The PDK used here is ASAP7 with modified .lib files: the timing, capacitance and power values were changed, while the .lef, .gds and wire RC files are unchanged. All results below are for the modified .lib, and differ from what the original PDK gives.

### config.mk
export PLATFORM = asap7
export DESIGN_NAME = scalar_mult_ctrl
export DESIGN_NICKNAME = d
export VERILOG_FILES = /design/src/rtl/scalar_mult_ctrl.sv
export SDC_FILE = /design/constraint.sdc
export NUM_CORES = 1
export LEC_CHECK = 0
export ABC_AREA = 1
export BUFFER_PORTS_ARGS = -buffer_cell BUFx2_ASAP7_75t_R
export CAP_MARGIN = 20
export CORE_MARGIN = 3
export CORE_UTILIZATION = 40
export CORNER = WC
export CTS_CLUSTER_DIAMETER = 20
export DETAILED_ROUTE_END_ITERATION = 12
export HOLD_SLACK_MARGIN = 5.0
export PLACE_DENSITY = 0.76
export SYNTH_ARGS = -nofsm -noshare
export SYNTH_HDL_FRONTEND = slang
export SYNTH_SLANG_ARGS = --single-unit
export WC_NLDM_LIB_FILES = /design/modified/asap7sc7p5t_AO_RVT_SS_nldm_211120.lib /design/modified/asap7sc7p5t_INVBUF_RVT_SS_nldm_220122.lib /design/modified/asap7sc7p5t_OA_RVT_SS_nldm_211120.lib /design/modified/asap7sc7p5t_SIMPLE_RVT_SS_nldm_211120.lib /design/modified/asap7sc7p5t_SEQ_RVT_SS_nldm_220123.lib
### constraint.sdc
# times in ps, capacitances in fF
create_clock -name clk -period 1192 [get_ports clk]
set_input_delay 357.6 -clock clk [delete_from_list [all_inputs] [get_ports clk]]
set_output_delay 357.6 -clock clk [all_outputs]
set_load 10 [all_outputs]
### src/rtl/scalar_mult_ctrl.sv
// Left-to-right double-and-add sequencer driving external combinational pointDouble/pointAddition units.
// Latency: DONE reached 1+m+(popcount(k)-1) edges after accepted start (1 edge for k==0 or k==1).
// Backpressure: none; start is accepted only in IDLE, otherwise dropped. Optional SCALAR_MULT_NEG_EN adds neg.
`timescale 1ns/1ps
module scalar_mult_ctrl #(
    parameter int N = 3,
    parameter int K = 4
) (
    input  logic         clk,
    input  logic         reset,
    input  logic         start,
    input  logic [K-1:0] k,
    input  logic [N-1:0] X0,
    input  logic [N-1:0] Y0,
    input  logic [N-1:0] Z0,
`ifdef SCALAR_MULT_NEG_EN
    input  logic         neg,
`endif
    output logic [N-1:0] dbl_X,
    output logic [N-1:0] dbl_Y,
    output logic [N-1:0] dbl_Z,
    input  logic [N-1:0] dbl_X2,
    input  logic [N-1:0] dbl_Y2,
    input  logic [N-1:0] dbl_Z2,
    output logic [N-1:0] add_X0,
    output logic [N-1:0] add_Y0,
    output logic [N-1:0] add_Z0,
    output logic [N-1:0] add_X1,
    output logic [N-1:0] add_Y1,
    output logic [N-1:0] add_Z1,
    input  logic [N-1:0] add_X2,
    input  logic [N-1:0] add_Y2,
    input  logic [N-1:0] add_Z2,
    output logic [N-1:0] X1,
    output logic [N-1:0] Y1,
    output logic [N-1:0] Z1,
    output logic         busy,
    output logic         done,
    output logic         result_inf
);

    localparam int IW = (K > 1) ? $clog2(K) : 1;

    typedef struct packed {
        logic [N-1:0] x;
        logic [N-1:0] y;
        logic [N-1:0] z;
    } pt_t;

    typedef enum logic [2:0] {
        S_IDLE,
        S_LOAD,
        S_DBL,
        S_ADD,
        S_DONE
    } state_t;

    state_t        state, state_nxt;
    pt_t           acc, acc_nxt;
    pt_t           p_reg;
    pt_t           q_reg;
    pt_t           dbl_res, add_res;
    logic [K-1:0]  k_reg;
    logic [IW-1:0] idx, idx_nxt;
    logic [IW-1:0] msb_idx;
    logic          k_zero;
    logic          take;
    logic          inf_reg;
    logic [N-1:0]  fin_y;

    assign dbl_res = {dbl_X2, dbl_Y2, dbl_Z2};
    assign add_res = {add_X2, add_Y2, add_Z2};
    assign k_zero  = ~|k_reg;

    always_comb begin
        msb_idx = '0;
        for (int b = 0; b < K; b++) begin
            if (k_reg[b]) msb_idx = IW'(b);
        end
    end

    always_comb begin
        state_nxt = state;
        acc_nxt   = acc;
        idx_nxt   = idx;
        take      = 1'b0;
        case (state)
            S_IDLE: begin
                if (start) begin
                    take      = 1'b1;
                    state_nxt = S_LOAD;
                end
            end
            S_LOAD: begin
                acc_nxt = p_reg;
                if (k_zero || msb_idx == '0) begin
                    state_nxt = S_DONE;
                end else begin
                    idx_nxt   = msb_idx - 1'b1;
                    state_nxt = S_DBL;
                end
            end
            S_DBL: begin
                acc_nxt = dbl_res;
                if (k_reg[idx]) begin
                    state_nxt = S_ADD;
                end else if (idx == '0) begin
                    state_nxt = S_DONE;
                end else begin
                    idx_nxt = idx - 1'b1;
                end
            end
            S_ADD: begin
                acc_nxt = add_res;
                if (idx == '0) begin
                    state_nxt = S_DONE;
                end else begin
                    idx_nxt   = idx - 1'b1;
                    state_nxt = S_DBL;
                end
            end
            S_DONE: state_nxt = S_IDLE;
            default: state_nxt = S_IDLE;
        endcase
    end

`ifdef SCALAR_MULT_NEG_EN
    logic neg_reg;
    assign fin_y = neg_reg ? (acc_nxt.x ^ acc_nxt.y) : acc_nxt.y;
`else
    assign fin_y = acc_nxt.y;
`endif

    // Q is captured on the edge into DONE so it is already valid while done is high.
    always_ff @(posedge clk or negedge reset) begin
        if (!reset) begin
            state   <= S_IDLE;
            acc     <= '0;
            p_reg   <= '0;
            k_reg   <= '0;
            idx     <= '0;
            q_reg   <= '{x: N'(1), y: '0, z: '0};
            inf_reg <= 1'b1;
`ifdef SCALAR_MULT_NEG_EN
            neg_reg <= 1'b0;
`endif
        end else begin
            state <= state_nxt;
            acc   <= acc_nxt;
            idx   <= idx_nxt;
            if (take) begin
                k_reg <= k;
                p_reg <= {X0, Y0, Z0};
`ifdef SCALAR_MULT_NEG_EN
                neg_reg <= neg;
`endif
            end
            if (state_nxt == S_DONE) begin
                inf_reg <= k_zero;
                if (k_zero) begin
                    q_reg <= '{x: N'(1), y: '0, z: '0};
                end else begin
                    q_reg <= '{x: acc_nxt.x, y: fin_y, z: acc_nxt.z};
                end
            end
        end
    end

    assign dbl_X      = acc.x;
    assign dbl_Y      = acc.y;
    assign dbl_Z      = acc.z;
    assign add_X0     = acc.x;
    assign add_Y0     = acc.y;
    assign add_Z0     = acc.z;
    assign add_X1     = p_reg.x;
    assign add_Y1     = p_reg.y;
    assign add_Z1     = p_reg.z;
    assign X1         = q_reg.x;
    assign Y1         = q_reg.y;
    assign Z1         = q_reg.z;
    assign result_inf = inf_reg;
    assign busy       = (state == S_LOAD) || (state == S_DBL) || (state == S_ADD);
    assign done       = (state == S_DONE);

endmodule
### asap7_excerpts/config.mk
# Some lines of asap7/config.mk
# The design's config.mk overrides what is set with ?=.
export DONT_USE_CELLS          = *x1p*_ASAP7* *xp*_ASAP7*
export DONT_USE_CELLS          += SDF* ICG*
export IO_PLACER_H             ?= M4
export IO_PLACER_V             ?= M5
export PLACE_DENSITY ?= 0.60
export MIN_ROUTING_LAYER       ?= M2
export MIN_CLK_ROUTING_LAYER   ?= M4
export MAX_ROUTING_LAYER       ?= M7
### asap7_excerpts/tech.lef
# Some lines of asap7/lef/asap7_tech_1x_201209.lef
LAYER M1
  TYPE ROUTING ;
  DIRECTION VERTICAL ;
  PITCH 0.036 ;
  WIDTH 0.018 ;
END M1
LAYER M2
  TYPE ROUTING ;
  DIRECTION HORIZONTAL ;
  WIDTH 0.018 ;
  PITCH 0.045 0.036 ;
END M2
LAYER M3
  TYPE ROUTING ;
  DIRECTION VERTICAL ;
  PITCH 0.036 ;
  WIDTH 0.018 ;
END M3
LAYER M4
  TYPE ROUTING ;
  DIRECTION HORIZONTAL ;
  PITCH 0.048 ;
  WIDTH 0.024 ;
END M4
LAYER M5
  TYPE ROUTING ;
  DIRECTION VERTICAL ;
  PITCH 0.048 ;
  WIDTH 0.024 ;
END M5
LAYER M6
  TYPE ROUTING ;
  DIRECTION HORIZONTAL ;
  PITCH 0.064 ;
  WIDTH 0.032 ;
END M6
LAYER M7
  TYPE ROUTING ;
  DIRECTION VERTICAL ;
  PITCH 0.064 ;
  WIDTH 0.032 ;
  TYPE ROUTING ;
  DIRECTION VERTICAL ;
END M7
# Some lines of asap7/lef/asap7sc7p5t_28_R_1x_220121a.lef
SITE asap7sc7p5t
  CLASS CORE ;
  SIZE 0.054 BY 0.270 ;
END asap7sc7p5t
### asap7_excerpts/setRC.tcl
# Some lines of asap7/setRC.tcl
# kohm/um and fF/um, for estimates until the routed wires are extracted.
set_layer_rc -layer M2 -resistance 4.62311E-02 -capacitance 1.84542E-01
set_layer_rc -layer M3 -resistance 3.63251E-02 -capacitance 1.53955E-01
set_layer_rc -layer M4 -resistance 2.03083E-02 -capacitance 1.89434E-01
set_layer_rc -layer M5 -resistance 1.93005E-02 -capacitance 1.71593E-01
set_layer_rc -layer M6 -resistance 1.18619E-02 -capacitance 1.76146E-01
set_layer_rc -layer M7 -resistance 1.25311E-02 -capacitance 1.47030E-01
set_wire_rc -signal -resistance 3.23151E-02 -capacitance 1.73323E-01
set_wire_rc -clock -resistance 5.13971E-02 -capacitance 1.44549E-01
### asap7_excerpts/modified/cells.lib
/* Modified .lib (not the original ASAP7 values) */
/* Excerpt of the modified library that the flow read. Cells: for some kinds of gate, the type with
   the most instances after synthesis of the first run. It also covers part of the worst setup path
   after synthesis of the first run. Some of that path's arcs have their delay table, with only the
   index points near the path's slews and loads. Further tables are examples, with their first few
   index points only. Units and nominal conditions, the same in each file, are given once.
   Everything else is left out. */
/* /design/modified/asap7sc7p5t_INVBUF_RVT_SS_nldm_220122.lib (modified) */
library (asap7sc7p5t_INVBUF_RVT_SS_nldm_211120) {
  delay_model : table_lookup;
  capacitive_load_unit (1,ff);
  leakage_power_unit : "1pW";
  time_unit : "1ps";
  voltage_unit : "1V";
  nom_voltage : 0.63;
  lu_table_template (delay_template_7x7_x1) {
    variable_1 : input_net_transition;
    variable_2 : total_output_net_capacitance;
  }
  power_lut_template (power_template_7x7_x1) {
    variable_1 : input_transition_time;
    variable_2 : total_output_net_capacitance;
  }
  cell (BUFx2_ASAP7_75t_R) {
    area : 0.0729;
    leakage_power () {
      value : 1037.25;
    }
    pin (Y) {
      direction : output;
      function : "A";
      timing () {
        related_pin : "A";
        timing_sense : positive_unate;
        timing_type : combinational;
        cell_rise (delay_template_7x7_x1) {
          index_1 ("160, 320");
          index_2 ("5.76, 11.52");
          values ( \
            "103.392, 128.84", \
            "130.735, 155.847" \
          );
        }
      }
    }
    pin (A) {
      direction : input;
      capacitance : 0.531825;
      rise_capacitance : 0.531825;
      fall_capacitance : 0.531694;
    }
  }
  cell (INVx1_ASAP7_75t_R) {
    area : 0.04374;
    leakage_power () {
      value : 586.941;
    }
    pin (Y) {
      direction : output;
      function : "!A";
      timing () {
        related_pin : "A";
        timing_sense : negative_unate;
        timing_type : combinational;
        cell_rise (delay_template_7x7_x1) {
          index_1 ("40, 80, 160");
          index_2 ("5.76, 11.52");
          values ( \
            "81.3598, 135.265", \
            "103.692, 157.765", \
            "141.445, 202.632" \
          );
        }
      }
      internal_power () {
        related_pin : "A";
        rise_power (power_template_7x7_x1) {
          index_1 ("5, 10");
          index_2 ("0.72, 1.44, 2.88");
          values ( \
            "0.152447, 0.1548, 0.156473", \
            "0.148089, 0.151443, 0.153415" \
          );
        }
      }
    }
    pin (A) {
      direction : input;
      capacitance : 0.711882;
      rise_capacitance : 0.711882;
      fall_capacitance : 0.711078;
    }
  }
}
/* /design/modified/asap7sc7p5t_OA_RVT_SS_nldm_211120.lib (modified) */
library (asap7sc7p5t_OA_RVT_SS_nldm_211120) {
  lu_table_template (delay_template_7x7_x1) {
    variable_1 : input_net_transition;
    variable_2 : total_output_net_capacitance;
  }
  power_lut_template (power_template_7x7_x1) {
    variable_1 : input_transition_time;
    variable_2 : total_output_net_capacitance;
  }
  cell (OAI21x1_ASAP7_75t_R) {
    area : 0.11664;
    leakage_power () {
      value : 1584.64;
    }
    pin (Y) {
      direction : output;
      function : "(!A1 * !A2) + (!B)";
      timing () {
        related_pin : "A1";
        timing_sense : negative_unate;
        timing_type : combinational;
        cell_rise (delay_template_7x7_x1) {
          index_1 ("5, 10");
          index_2 ("0.72, 1.44");
          values ( \
            "16.9256, 22.1629", \
            "18.5056, 23.7181" \
          );
        }
      }
      internal_power () {
        related_pin : "B";
        when : "(!A1 * A2)";
        rise_power (power_template_7x7_x1) {
          index_1 ("5, 10");
          index_2 ("0.72, 1.44");
          values ( \
            "0.374851, 0.379541", \
            "0.368188, 0.372868" \
          );
        }
      }
    }
    pin (A1) {
      direction : input;
      capacitance : 0.976828;
      rise_capacitance : 0.976828;
      fall_capacitance : 0.967556;
    }
    pin (A2) {
      direction : input;
      capacitance : 0.830649;
      rise_capacitance : 0.830649;
      fall_capacitance : 0.828874;
    }
    pin (B) {
      direction : input;
      capacitance : 1.10918;
      rise_capacitance : 1.10831;
      fall_capacitance : 1.10918;
    }
  }
}
/* /design/modified/asap7sc7p5t_SIMPLE_RVT_SS_nldm_211120.lib (modified) */
library (asap7sc7p5t_SIMPLE_RVT_SS_nldm_211120) {
  lu_table_template (delay_template_7x7_x1) {
    variable_1 : input_net_transition;
    variable_2 : total_output_net_capacitance;
  }
  cell (AND2x4_ASAP7_75t_R) {
    area : 0.1458;
    leakage_power () {
      value : 3613.54;
    }
    pin (Y) {
      direction : output;
      function : "(A * B)";
      timing () {
        related_pin : "A";
        timing_sense : positive_unate;
        timing_type : combinational;
        cell_rise (delay_template_7x7_x1) {
          index_1 ("5, 10, 20");
          index_2 ("2.88, 5.76, 11.52");
          values ( \
            "36.9791, 44.5808, 58.0208", \
            "38.89, 46.4715, 59.9281", \
            "42.3961, 49.973, 63.4368" \
          );
        }
      }
    }
    pin (A) {
      direction : input;
      capacitance : 1.07668;
      rise_capacitance : 1.07668;
      fall_capacitance : 1.05459;
    }
    pin (B) {
      direction : input;
      capacitance : 1.03381;
      rise_capacitance : 1.0332;
      fall_capacitance : 1.03381;
    }
  }
  cell (NAND2x1_ASAP7_75t_R) {
    area : 0.08748;
    leakage_power () {
      value : 509.95;
    }
    pin (Y) {
      direction : output;
      function : "(!A) + (!B)";
      timing () {
        related_pin : "A";
        timing_sense : negative_unate;
        timing_type : combinational;
        cell_rise (delay_template_7x7_x1) {
          index_1 ("5, 10");
          index_2 ("0.72, 1.44, 2.88");
          values ( \
            "21.8895, 28.8303, 42.4196", \
            "24.2939, 31.2943, 44.94" \
          );
        }
      }
    }
    pin (A) {
      direction : input;
      capacitance : 1.19312;
      rise_capacitance : 1.19312;
      fall_capacitance : 1.15122;
    }
    pin (B) {
      direction : input;
      capacitance : 1.19253;
      rise_capacitance : 1.19241;
      fall_capacitance : 1.19253;
    }
  }
  cell (NOR2x1_ASAP7_75t_R) {
    area : 0.08748;
    leakage_power () {
      value : 1041.45;
    }
    pin (Y) {
      direction : output;
      function : "(!A * !B)";
      timing () {
        related_pin : "A";
        timing_sense : negative_unate;
        timing_type : combinational;
        cell_rise (delay_template_7x7_x1) {
          index_1 ("5, 10");
          index_2 ("0.72, 1.44");
          values ( \
            "14.2236, 18.9667", \
            "15.8883, 20.6666" \
          );
        }
      }
    }
    pin (A) {
      direction : input;
      capacitance : 1.23167;
      rise_capacitance : 1.19615;
      fall_capacitance : 1.23167;
    }
    pin (B) {
      direction : input;
      capacitance : 1.25191;
      rise_capacitance : 1.25191;
      fall_capacitance : 1.24965;
    }
  }
  cell (OR2x2_ASAP7_75t_R) {
    area : 0.08748;
    leakage_power () {
      value : 1593.63;
    }
    pin (Y) {
      direction : output;
      function : "(A) + (B)";
      timing () {
        related_pin : "A";
        timing_sense : positive_unate;
        timing_type : combinational;
        cell_rise (delay_template_7x7_x1) {
          index_1 ("5, 10");
          index_2 ("1.44, 2.88, 5.76");
          values ( \
            "27.2998, 32.8529, 42.9034", \
            "29.2705, 34.8183, 44.9005" \
          );
        }
      }
    }
    pin (A) {
      direction : input;
      capacitance : 0.458843;
      rise_capacitance : 0.450704;
      fall_capacitance : 0.458843;
    }
    pin (B) {
      direction : input;
      capacitance : 0.472216;
      rise_capacitance : 0.472216;
      fall_capacitance : 0.471241;
    }
  }
  cell (TIEHIx1_ASAP7_75t_R) {
    area : 0.04374;
    leakage_power () {
      value : 0.733538;
    }
    pin (H) {
      direction : output;
      function : "1";
    }
  }
}
/* /design/modified/asap7sc7p5t_SEQ_RVT_SS_nldm_220123.lib (modified) */
library (asap7sc7p5t_SEQ_RVT_SS_nldm_220123) {
  lu_table_template (delay_template_7x7) {
    variable_1 : input_net_transition;
    variable_2 : total_output_net_capacitance;
  }
  power_lut_template (passive_power_template_7x1) {
    variable_1 : input_transition_time;
  }
  cell (DFFASRHQNx1_ASAP7_75t_R) {
    area : 0.37908;
    leakage_power () {
      value : 2642.9;
    }
    pin (QN) {
      direction : output;
      function : "IQN";
      timing () {
        related_pin : "CLK";
        timing_sense : non_unate;
        timing_type : rising_edge;
        cell_fall (delay_template_7x7) {
          index_1 ("5, 10, 20");
          index_2 ("0.72, 1.44, 2.88");
          values ( \
            "76.328, 85.2135, 98.6993", \
            "78.0685, 86.974, 100.462", \
            "81.585, 90.4682, 103.961" \
          );
        }
      }
    }
    pin (CLK) {
      direction : input;
      capacitance : 0.533798;
      rise_capacitance : 0.533798;
      fall_capacitance : 0.533077;
      internal_power () {
        when : "(!D * !RESETN * !SETN * !QN)";
        rise_power (passive_power_template_7x1) {
          index_1 ("5, 10, 20");
          values ( \
            "0.320525, 0.318151, 0.314391" \
          );
        }
      }
    }
    pin (D) {
      direction : input;
      capacitance : 0.649208;
      rise_capacitance : 0.649208;
      fall_capacitance : 0.641682;
    }
    pin (RESETN) {
      direction : input;
      capacitance : 0.865951;
      rise_capacitance : 0.865951;
      fall_capacitance : 0.862311;
    }
    pin (SETN) {
      direction : input;
      capacitance : 1.26248;
      rise_capacitance : 1.26248;
      fall_capacitance : 1.26186;
    }
    ff (IQN,IQNN) {
      clear : "!SETN";
      clocked_on : "CLK";
      next_state : "!D";
      preset : "!RESETN";
    }
  }
}
# results with the modified .lib
* Word level (Yosys, flattened, before mapping) *
Cells that the tools add are included.

word-level totals
  register bits = 37
  logic and storage cells = 52
  output and inout port bits = 39

operators by class
  reductions and logical operators = 10
  add/sub/neg operators = 2
  order comparisons = 1
  eq/ne operators = 7
  multiplexer cells = 19

operator list
  operator               count
  $pmux W9 S3            1
  $mux W3                5
  $pmux W3 S4            1
  $mux W2                5
  $mux W9                1
  $eq A3 B2 Y1 const B   2
  $eq A3 B3 Y1 const B   2
  $pmux W2 S3            1
  $logic_not A2 Y1       2
  $mux W1                4
  $ne A2 B2 Y1 const B   2
  $reduce_or A4 Y1       1
  $sub A2 B1 Y2 const B  2
  $eq A3 B1 Y1 const B   1
  $logic_not A3 Y1       1
  $logic_or A1 B1 Y1     3
  $lt A2 B3 Y1 const B   1
  $reduce_and A3 Y1      1
  $reduce_bool A3 Y1     1
  $bmux W1 S2            1
  $logic_not A1 Y1       1

* Longest topological paths before layout *
Gate-level depths: netlist of the first run.

  word-level depth = 8
  mapped depth = 8
  gate-level depth less buffers = 7

* Worst setup path before layout of the first run *
OpenSTA, ideal clock, no wires.

  path type = reg-to-output
  start = reg acc (netlist bit add_Y0[1])
  end = out dbl_Y[1]
  setup slack = 485.1 ps
  data arrival time = 349.3 ps
  required time = 834.4 ps
  path buffers = 1
  cell stages (with the launch flop) = 3
  cell sequence = DFFASRHQNx1 > INVx1 > BUFx2

RTL lines
  what                    RTL line  RTL
  from (decl)             59        pt_t acc, acc_nxt;
  from (signal assigned)  149       acc <= acc_nxt;
  to (decl)               20        output logic [N-1:0] dbl_Y,

No word-level cell between the ends.

* Final worst setup path of the first run *
  start = reg state[1]
  end = out busy

on the way
  longest elaborated chain between the ends = 3
  elaborated cells on any way between the ends = 5
  classes of those cells = eq/ne: 3; reduce/logical: 2

RTL lines
  what                                                 RTL line  RTL
  from (decl)                                          58        state_t state, state_nxt;
  from (signal assigned)                               148       state <= state_nxt;
  $eq A3 B1 Y1 / $eq A3 B2 Y1 (equally long branches)  182       assign busy = (state == S_LOAD) || (state == S_DBL) || (state == S_ADD);
  $logic_or A1 B1 Y1                                   182
  $logic_or A1 B1 Y1 (*)                               182
  to (decl)                                            37        output logic busy,

Every way passes the cells marked *; elsewhere a longest branch is shown, timed or not.

* Cells and area after synthesis of the first run, for the excerpt's cell types *
instances and area
  library cell      count  total area (sq um)
  INVx1             53     2.318
  DFFASRHQNx1       37     14.026
  OAI21x1           30     3.499
  NOR2x1            24     2.100
  OR2x2             22     1.925
  NAND2x1           18     1.575
  BUFx2             11     0.802
  AND2x4            1      0.146
  TIEHIx1           1      0.044
  other types (15)  54     6.255
  all cells         251    32.688

* Slew, load and delay along the worst setup path after synthesis of the first run *
OpenSTA, ideal clock, no wires.

start of the path
  path type = reg-to-output
  launch clock arrival = 0.0 ps

arc by arc
  library cell  arc      transitions  input slew (ps)  fanout  load capacitance (fF)  cell delay (ps)  arrival at the output (ps)
  DFFASRHQNx1   CLK->QN  rise->fall   0.0              2       1.78                   86.6             86.6
  INVx1         A->Y     fall->rise   46.0             2       10.53                  129.4            216.0
  BUFx2         A->Y     rise->rise   225.7            1       10.00                  133.3            349.3

end of the path
  data arrival time = 349.3 ps
  required time = 834.4 ps
  setup slack = 485.1 ps

# results with the modified .lib
==> reports/metrics.cfg, run 1 <==
[global_route]
track_usage_pct = 4.05
grt_pass1_wl_microns = 1160
overflow = 0
grt_pass1_vias = 2268
grt_max_degree = 21

[worst_hold_path]
hp-class = flop to flop

[timing]
fmax_mhz = 1170
tightest_slew_ps = 265
setup_violations = 0
finalHoldViolations = 0
rsz0062_at_grt = false
min_period_over_period_pct = 72.0
fin_crit_ps = 858
slew_headroom_pct = 17.1
fin_worst_skew_ps = 11.7
final.setup.tns_ps = 0
drv_slew = 0
fin_ws_ps = 334

[die]
die_w_microns = 15.0
initial_core_util_pct = 42.2
io_pins = 73
die_y_microns = 15.0
rows = 32
dieArea_sq_um = 226
fp.coreArea_sq_um = 77.4

[placement]
dpl.hpwl_microns = 668
place_ws_ps = 385
port_buffers = 72
finalWeightedCongestion = 0.533

[logic_synthesis]
yosys.area_share.simple_pct = 22.4
yosysUniqueCellTypes = 24
synth_adder_area_share_pct = 0
netlist_area_sq_um = 32.7
synthFlopType = DFFASRHQNx1
synth_area_leaders = DFFASRHQNx1 43%, OAI21x1 11%, INVx1 7.1%
synth_xor_area_share_pct = 0
yosysTopAreaCell = DFFASRHQNx1
synthTopCellsByCount = 53 x INVx1, 37 x DFFASRHQNx1, 30 x OAI21x1, 24 x NOR2x1, 22 x OR2x2
synthCells = 251
synth_top_area_share_pct = 42.9
postSynthAreaPerCell_sq_um = 0.130
synth_seq_cells = 37
async_flop_share_pct = 100
synth_comb_area_leader = simple AND/OR/NAND/NOR gates
synth_compound_area_share_pct = 21.5
seq_area_frac_synth_pct = 42.9
yosys_warnings = 1
yosysMostFrequentCell = INVx1

[clock_tree]
postCtsHoldBufs = 0
cts_made_buffers = 5
clkSlewWorstSetupHoldPaths_ps = 77
cts_buffer_depth = 2
root_buffer = BUFx2
cts_tree = built
htreeDepth = 2
cts_resized = 0
insertion_delay_ps = 114
cts_sinks = 37
postCtsSetupBuffers = 0

[worst_setup_path]
crit_required_ps = 834
worst-path-max-fanout = 10
crit_chain = AND2x4 -> NOR2x2 -> BUFx2
crit_path_end_kind = output port
crit_family = flip-flops
critPathKind = flop to output port
worst_setup_path_start_kind = flop
cp_slowest_cell = DFFASRHQNx1
path_buf_inv = 1
cp_slowest_stage_delay_ps = 145
cp.arrival_ps = 500

[detailed_routing]
drt_iter0_drc = 46
ant_nets = 0
wire_per_inst_microns = 1.84
remaining_drc_errors = 0
first_pass_iters = 2
dr_total_vias = 2296
via_per_inst = 5.53
routed_wirelength_microns = 762

[layout]
nNetsFinal = 385
largest_register_ff_count = 4
antennaDiodeCount = 0
drive_above_1_share_pct = 35.9
fillers = 436
syn_to_final_growth_pct = 24.1

[power_and_ir_drop]
finalPower_uw = 293
p_switching_uw = 144
combPwrFrac_pct = 63.6
pwr-share-clk_pct = 5.2
seq_power_share_pct = 31.2
leakage_uw = 0.258
p_per_area_mw_per_mm2 = 7220
sw_frac_of_total_pct = 49.0
internal-power_uw = 149
vdd_drop_max_mv = 1.82

[job]
cap_violations = 0

[run_status]
status = finished clean

[worst reg2reg max path, stage delays in order, from the launching register on]
cell	delay (ps)
DFFASRHQNx1	141
INVx3	59
OR4x1	156
BUFx2	136
NAND2x1	45
OA21x2	44
[path summary, 6_finish.rpt]
check                             to  cells after the start     start  slack [ps]
max reg2reg                add_X1[1]                      5  state[1]         585
max in group asynchronous  add_X1[1]                      2     reset         732
min                            Z1[0]                      2     Z1[0]         101
min in group asynchronous      X1[2]                      1     reset         254
max                             busy                      3  state[1]         334
min reg2reg                    Z1[0]                      2     Z1[0]         101
[metal layers]
layer | track usage, % | routed length (microns) | share of wire (%)
M2 | 7.23 | 258 | 34
M3 | 7.22 | 319 | 42
M4 | 2.64 | 96 | 13
M5 | 3.06 | 88 | 12
M6 | 0 | 0 | 0
M7 | 0 | 0 | 0
[cell usage in the layout, fill, tap and decap left out, drive strengths merged]
cell type	count
OAI21	30
BUF	81
TIEHI	37
OAI22	15
OR3	6
NAND2	19
NOR2	25
DFFASRHQN	37
OR4	1
OR2	22
AND2	2
NOR3	3
OA21	13
AND3	1
INV	59
[power by group through the flow]
stage,clock network [uW],registers (uW),logic [uW]
floorplan,0,90.0,168
global placement,0,92.7,187
detailed placement,0,93.0,188
CTS,15.7,91.5,188
global route,16.5,92.6,194
finish,15.3,91.3,186
[metrics by stage]
step                cells  util [%]  hold WS [ps]  area, sq um
floorplan             287         -           102         34.3
global placement      408      51.7           104         40.0
detailed placement    408      51.7           104         40.0
CTS                   415      52.4           102         40.6
global route          415      52.4           105         40.6
finish                415      52.4           101         40.6
[cell families (layout without fill, tap and decap cells)]
group | Yosys count | after routing
simple gates | 79 | 79
buf+inv | 76 | 140
compound gates | 58 | 58
flops | 37 | 37
other cells | 1 | 37
[area by class of cell]
class                   count  area [sq um]  area share (%)
clock buffers               7         0.554            1.37
inverters                  59          2.76            6.79
multi-input cells         137          14.3            35.3
flip-flops and latches     37          14.0            34.6
well taps                  64          1.87            4.60
tie cells                  37          1.62            3.99
repair buffers             74          5.41            13.3
Note: power is estimated with default switching activity, not from simulation.
==> run 2, diff against run 1 <==
--- a/config.mk
+++ b/config.mk
@@ -5,7 +5,7 @@
 export SDC_FILE = /design/constraint.sdc
 export NUM_CORES = 1
 export LEC_CHECK = 0
-export ABC_AREA = 1
+export ABC_AREA = 0
 export BUFFER_PORTS_ARGS = -buffer_cell BUFx2_ASAP7_75t_R
 export CAP_MARGIN = 20
 export CORE_MARGIN = 3
@@ -14,7 +14,7 @@
 export CTS_CLUSTER_DIAMETER = 20
 export DETAILED_ROUTE_END_ITERATION = 12
 export HOLD_SLACK_MARGIN = 5.0
-export PLACE_DENSITY = 0.76
+export PLACE_DENSITY = 0.77
 export SYNTH_ARGS = -nofsm -noshare
 export SYNTH_HDL_FRONTEND = slang
 export SYNTH_SLANG_ARGS = --single-unit
==> constraint.sdc (replaced) <==
# times in ps, capacitances in fF
create_clock -name clk -period 870 [get_ports clk]
set_input_delay 261 -clock clk [delete_from_list [all_inputs] [get_ports clk]]
set_output_delay 261 -clock clk [all_outputs]
set_load 10 [all_outputs]
# results with the modified .lib
==> reports/metrics.cfg, run 2 <==
[power_and_ir_drop]
seq_power_share_pct = 31.5
p_per_area_mw_per_mm2 = 10000
combPwrFrac_pct = 62.5
internal-power_uw = 190
leakage_uw = 0.227
sw_frac_of_total_pct = 49.3
pwr-share-clk_pct = 6.0
vdd_drop_max_mv = 2.20
p_switching_uw = 185

[clock_tree]
postCtsHoldBufs = 0
insertion_delay_ps = 118
postCtsSetupBuffers = 0
cts_tree = built
cts_made_buffers = 5
htreeDepth = 2
cts_resized = 0
root_buffer = BUFx2
clkSlewWorstSetupHoldPaths_ps = 86
cts_sinks = 37
cts_buffer_depth = 2

[logic_synthesis]
synth_top_area_share_pct = 46.7
synth_xor_area_share_pct = 0
yosysUniqueCellTypes = 34
synth_area_leaders = DFFASRHQNx1 47%, NOR2x1 8.4%, AO21x1 7.3%
yosys.area_share.simple_pct = 19.1
synthCells = 215
yosysMostFrequentCell = DFFASRHQNx1
synthTopCellsByCount = 37 x DFFASRHQNx1, 36 x INVx1, 29 x NOR2x1, 25 x AO21x1
postSynthAreaPerCell_sq_um = 0.140
async_flop_share_pct = 100
synth_comb_area_leader = compound AO/OA/AOI/OAI gates
yosys_warnings = 1
synth_compound_area_share_pct = 20.5
synth_seq_cells = 37
yosysTopAreaCell = DFFASRHQNx1
synth_adder_area_share_pct = 0
seq_area_frac_synth_pct = 46.7
synthFlopType = DFFASRHQNx1
netlist_area_sq_um = 30.1

[layout]
syn_to_final_growth_pct = 24.5
antennaDiodeCount = 0
post-route-util_pct = 51.8
final_area_sq_um = 37.4
fillers = 406
drive_above_1_share_pct = 38.2
nNetsFinal = 350
largest_register_ff_count = 4
final_common_cell = BUFx2
final_cell_mix = 81 x BUFx2, 37 x DFFASRHQNx1, 37 x TIEHIx1, 36 x INVx1, 29 x NOR2x1

[timing]
fmax_mhz = 1290
tightest_slew_ps = 202
fin_ws_ps = 92.2
slew_headroom_pct = 37.0
final.setup.tns_ps = 0
fin_worst_skew_ps = 12.7
fin_crit_ps = 778
drv_slew = 0
rsz0062_at_grt = false
setup_violations = 0
min_period_over_period_pct = 89.4
hold_ws_ps = 118
finalHoldViolations = 0

[die]
dieArea_sq_um = 215
die_y_microns = 14.7
rows = 31
die_w_microns = 14.7
fp.coreArea_sq_um = 72.3
io_pins = 73
initial_core_util_pct = 41.6

[placement]
finalWeightedCongestion = 0.516
port_buffers = 72
dpl.hpwl_microns = 636
place_ws_ps = 165
place_area_sq_um = 36.8

[detailed_routing]
via_per_inst = 5.73
routed_wirelength_microns = 755
wire_per_inst_microns = 1.99
dr_total_vias = 2173
drt_iter0_drc = 65
ant_nets = 0
first_pass_iters = 5
remaining_drc_errors = 0

[global_route]
grt_pass1_vias = 2152
grt_max_degree = 28
track_usage_pct = 4.23
overflow = 0
grt_pass1_wl_microns = 1130

[worst_setup_path]
crit_path_end_kind = output port
worst_setup_path_start_kind = flop
crit_required_ps = 609
rr_endpoint = X1[2]
worst-path-max-fanout = 6
rr_worst_depth = 6
r2r_start = state[0]
cp.arrival_ps = 517
rrSetupSlack_ps = 204
critPathKind = flop to output port

[worst_hold_path]
hold_end = X1[0]
hp-start = X1[0]
hp-class = flop to flop
whs_path_depth = 2

[run_status]
status = finished clean

[job]
cap_violations = 0

[run 2: cell count changes after synthesis, sizes merged, moves of 4 or more]
cell | previous run | this run
AND2 | 2 | 12
AND3 | 1 | 6
AO21 | 0 | 32
AO22 | 0 | 8
AO221 | 0 | 8
INV | 59 | 38
NAND2 | 19 | 8
NOR2 | 25 | 29
OA21 | 13 | 2
OAI21 | 30 | 0
OAI22 | 15 | 0
OR2 | 22 | 2
OR3 | 6 | 2
[run 2: worst max-delay path: stages (launching register included)]
cell	delay, ps
DFFASRHQNx1	123
NAND2x1	70
NAND2x1	73
INVx1	39
BUFx2	91
[run 2: metrics by stage]
stage	cells	power (uW)
final	379	376
after global placement	370	355
after detailed placement	370	357
after global routing	379	388
after floorplan	251	332
after CTS	378	378
[run 2: routing by layer]
metal	vias to the layer above	wire, microns	global-route usage, %
M5	0	77	2.76
M3	151	314	7.32
M4	51	132	3.63
M6	0	0	0
M2	1118	231	7.43
M7	-	0	0
M1	853	-	-
[run 2: power by group through the flow]
| stage | Clock (uW) | Sequential, uW | Combinational, uW |
|---|---|---|---|
| 3_3_place_gp | 0 | 121 | 234 |
| 6_report | 22.4 | 118 | 235 |
| 5_1_grt | 23.5 | 120 | 245 |
| 4_1_cts | 22.6 | 120 | 236 |
| 3_5_place_dp | 0 | 122 | 235 |
| 2_1_floorplan | 0 | 117 | 215 |
[run 2: cells by family after synthesis]
family / after synthesis
AND/OR/NAND/NOR: 63
buffers and inverters: 58
AO/OA/AOI/OAI: 56
flip-flops: 37
other: 1
[run 2: how the worst max path moves through the flow]
| stage | from | to |
|---|---|---|
| floorplan | state[1] | busy |
| global placement | state[1] | busy |
| detailed placement | state[1] | busy |
| CTS | state[1] | busy |
| global route | state[1] | busy |
| finish | state[1] | busy |
[run 2: cell type report]
class	count	area [sq um]	area share, %
inverters	38	1.79	4.79
clock inverters	3	0.204	0.545
flip-flops and latches	37	14.0	37.5
tie cells	37	1.62	4.32
well taps	62	1.81	4.83
multi-input cells	119	11.9	31.8
repair buffers	78	5.72	15.3
clock buffers	5	0.365	0.974
==> run 3, diff against run 2 <==
--- a/config.mk
+++ b/config.mk
@@ -5,7 +5,7 @@
 export SDC_FILE = /design/constraint.sdc
 export NUM_CORES = 1
 export LEC_CHECK = 0
-export ABC_AREA = 0
+export ABC_AREA = 1
 export BUFFER_PORTS_ARGS = -buffer_cell BUFx2_ASAP7_75t_R
 export CAP_MARGIN = 20
 export CORE_MARGIN = 3
@@ -14,7 +14,7 @@
 export CTS_CLUSTER_DIAMETER = 20
 export DETAILED_ROUTE_END_ITERATION = 12
 export HOLD_SLACK_MARGIN = 5.0
-export PLACE_DENSITY = 0.77
+export PLACE_DENSITY = 0.76
 export SYNTH_ARGS = -nofsm -noshare
 export SYNTH_HDL_FRONTEND = slang
 export SYNTH_SLANG_ARGS = --single-unit
# results with the modified .lib
==> reports/metrics.cfg, run 3 (synthesis results as in run 1) <==
[run_status]
status = finished clean

[clock_tree]
insertion_delay_ps = 117
cts_tree = built
htreeDepth = 2
postCtsHoldBufs = 0
cts_made_buffers = 5
cts_buffer_depth = 2
root_buffer = BUFx2
cts_sinks = 37
clkSlewWorstSetupHoldPaths_ps = 76
cts_resized = 0
postCtsSetupBuffers = 0

[power_and_ir_drop]
leakage_uw = 0.258
p_per_area_mw_per_mm2 = 9880
finalPower_uw = 400
vdd_drop_max_mv = 2.46

[timing]
fmax_mhz = 1320
min_period_over_period_pct = 87.3
finalHoldViolations = 0
rsz0062_at_grt = false
slew_headroom_pct = 32.1
tightest_slew_ps = 217
fin_worst_skew_ps = 14.5
drv_slew = 0
setup_violations = 0
fin_crit_ps = 760
final.setup.tns_ps = 0

[detailed_routing]
via_per_inst = 5.45
wire_per_inst_microns = 1.83
dr_total_vias = 2261
first_pass_iters = 4
route.m4.wl_microns = 89
remaining_drc_errors = 0
drt_iter0_drc = 45
wl_m3_microns = 308
wirelength_m2_microns = 260
ant_nets = 0
routed_wirelength_microns = 758

[worst_setup_path]
rrSetupSlack_ps = 287
rr_endpoint = Z1[0]
critPathKind = flop to output port
rr_worst_depth = 7
r2r_start = idx[0]
worst_setup_path_start_kind = flop
cp_slowest_stage_delay_ps = 145
worst-path-max-fanout = 10
crit_chain = AND2x4 -> NOR2x2 -> BUFx2
crit_required_ps = 609
crit_path_end_kind = output port
cp_slowest_cell = DFFASRHQNx1
cp.arrival_ps = 499

[global_route]
track_usage_pct = 4.04
overflow = 0
grt_max_degree = 30
grt_pass1_wl_microns = 1160
grt_pass1_vias = 2224

[layout]
post-route-util_pct = 52.3
largest_register_ff_count = 4
final_cell_mix = 77 x BUFx2, 53 x INVx1, 37 x DFFASRHQNx1, 37 x TIEHIx1, 30 x OAI21x1
nNetsFinal = 385
drive_above_1_share_pct = 35.9
final_area_sq_um = 40.5
fillers = 425
antennaDiodeCount = 0
final_common_cell = BUFx2
syn_to_final_growth_pct = 24.0

[die]
rows = 32
dieArea_sq_um = 226
die_y_microns = 15.0
fp.coreArea_sq_um = 77.4
initial_core_util_pct = 42.2
die_w_microns = 15.0
io_pins = 73

[placement]
dpl.hpwl_microns = 659
finalWeightedCongestion = 0.534
place_area_sq_um = 40.0
port_buffers = 72

[worst_hold_path]
hold_end = Y1[1]
whs_path_depth = 2
hp-class = flop to flop
hp-start = Y1[1]

[job]
cap_violations = 0

-- run 3: cell count changes in the layout (fill, tap and decap cells not counted), sizes merged, moves of 5 or more --
cell,previous run,this run
AO221,8,0
AND2,12,2
AO21,32,0
OA21,2,13
OAI21,0,30
AND3,6,1
OR2,2,22
OAI22,0,15
AO22,8,0
NAND2,8,19
INV,41,61
-- run 3: worst max-delay path by stage --
stage,startpoint,endpoint,slack [ps]
finish,state[1],busy,110
global route,state[1],busy,91
CTS,state[1],busy,102
detailed placement,start,add_X1[2],233
global placement,start,add_Y1[2],241
floorplan,add_Y0[1],dbl_Y[1],260
-- run 3: cell type report --
class / count / area, sq um / share of cell area (%)
clock buffer: 5 / 0.365 / 0.900
clock inverter: 2 / 0.131 / 0.324
inverter: 59 / 2.76 / 6.80
multi-input combinational: 137 / 14.3 / 35.4
sequential: 37 / 14.0 / 34.6
tap: 64 / 1.87 / 4.61
tie: 37 / 1.62 / 3.99
timing repair buffer: 74 / 5.42 / 13.4
-- run 3: critical path, delay by kind of cell, from the launching register on --
kind                   cells  cell delay [ps]
AND/OR/NAND/NOR            2              128
flip-flops                 1              145
buffers and inverters      1              108
-- run 3: through the flow --
stage / instances / setup slack [ps] / hold slack, ps
6_report: 415 / 110 / 101
5_1_grt: 415 / 90.8 / 105
4_1_cts: 415 / 102 / 101
3_5_place_dp: 408 / 233 / 104
3_3_place_gp: 408 / 241 / 103
2_1_floorplan: 287 / 260 / 102
-- run 3: report_power, final --
part           leakage (uW)  total (uW)  switching (uW)  internal [uW]
registers            0.0603         125            21.8            103
clock network       0.00406        20.5            14.6           5.90
logic                 0.194         255             161           93.3
-- run 3: routing by layer --
metal	vias up	part of all wire, %	track usage (%)
M7	-	0	0
M6	0	0	0
M5	0	13	3.35
M4	55	12	2.45
M3	120	41	6.95
M2	1164	34	7.42
M1	922	-	-
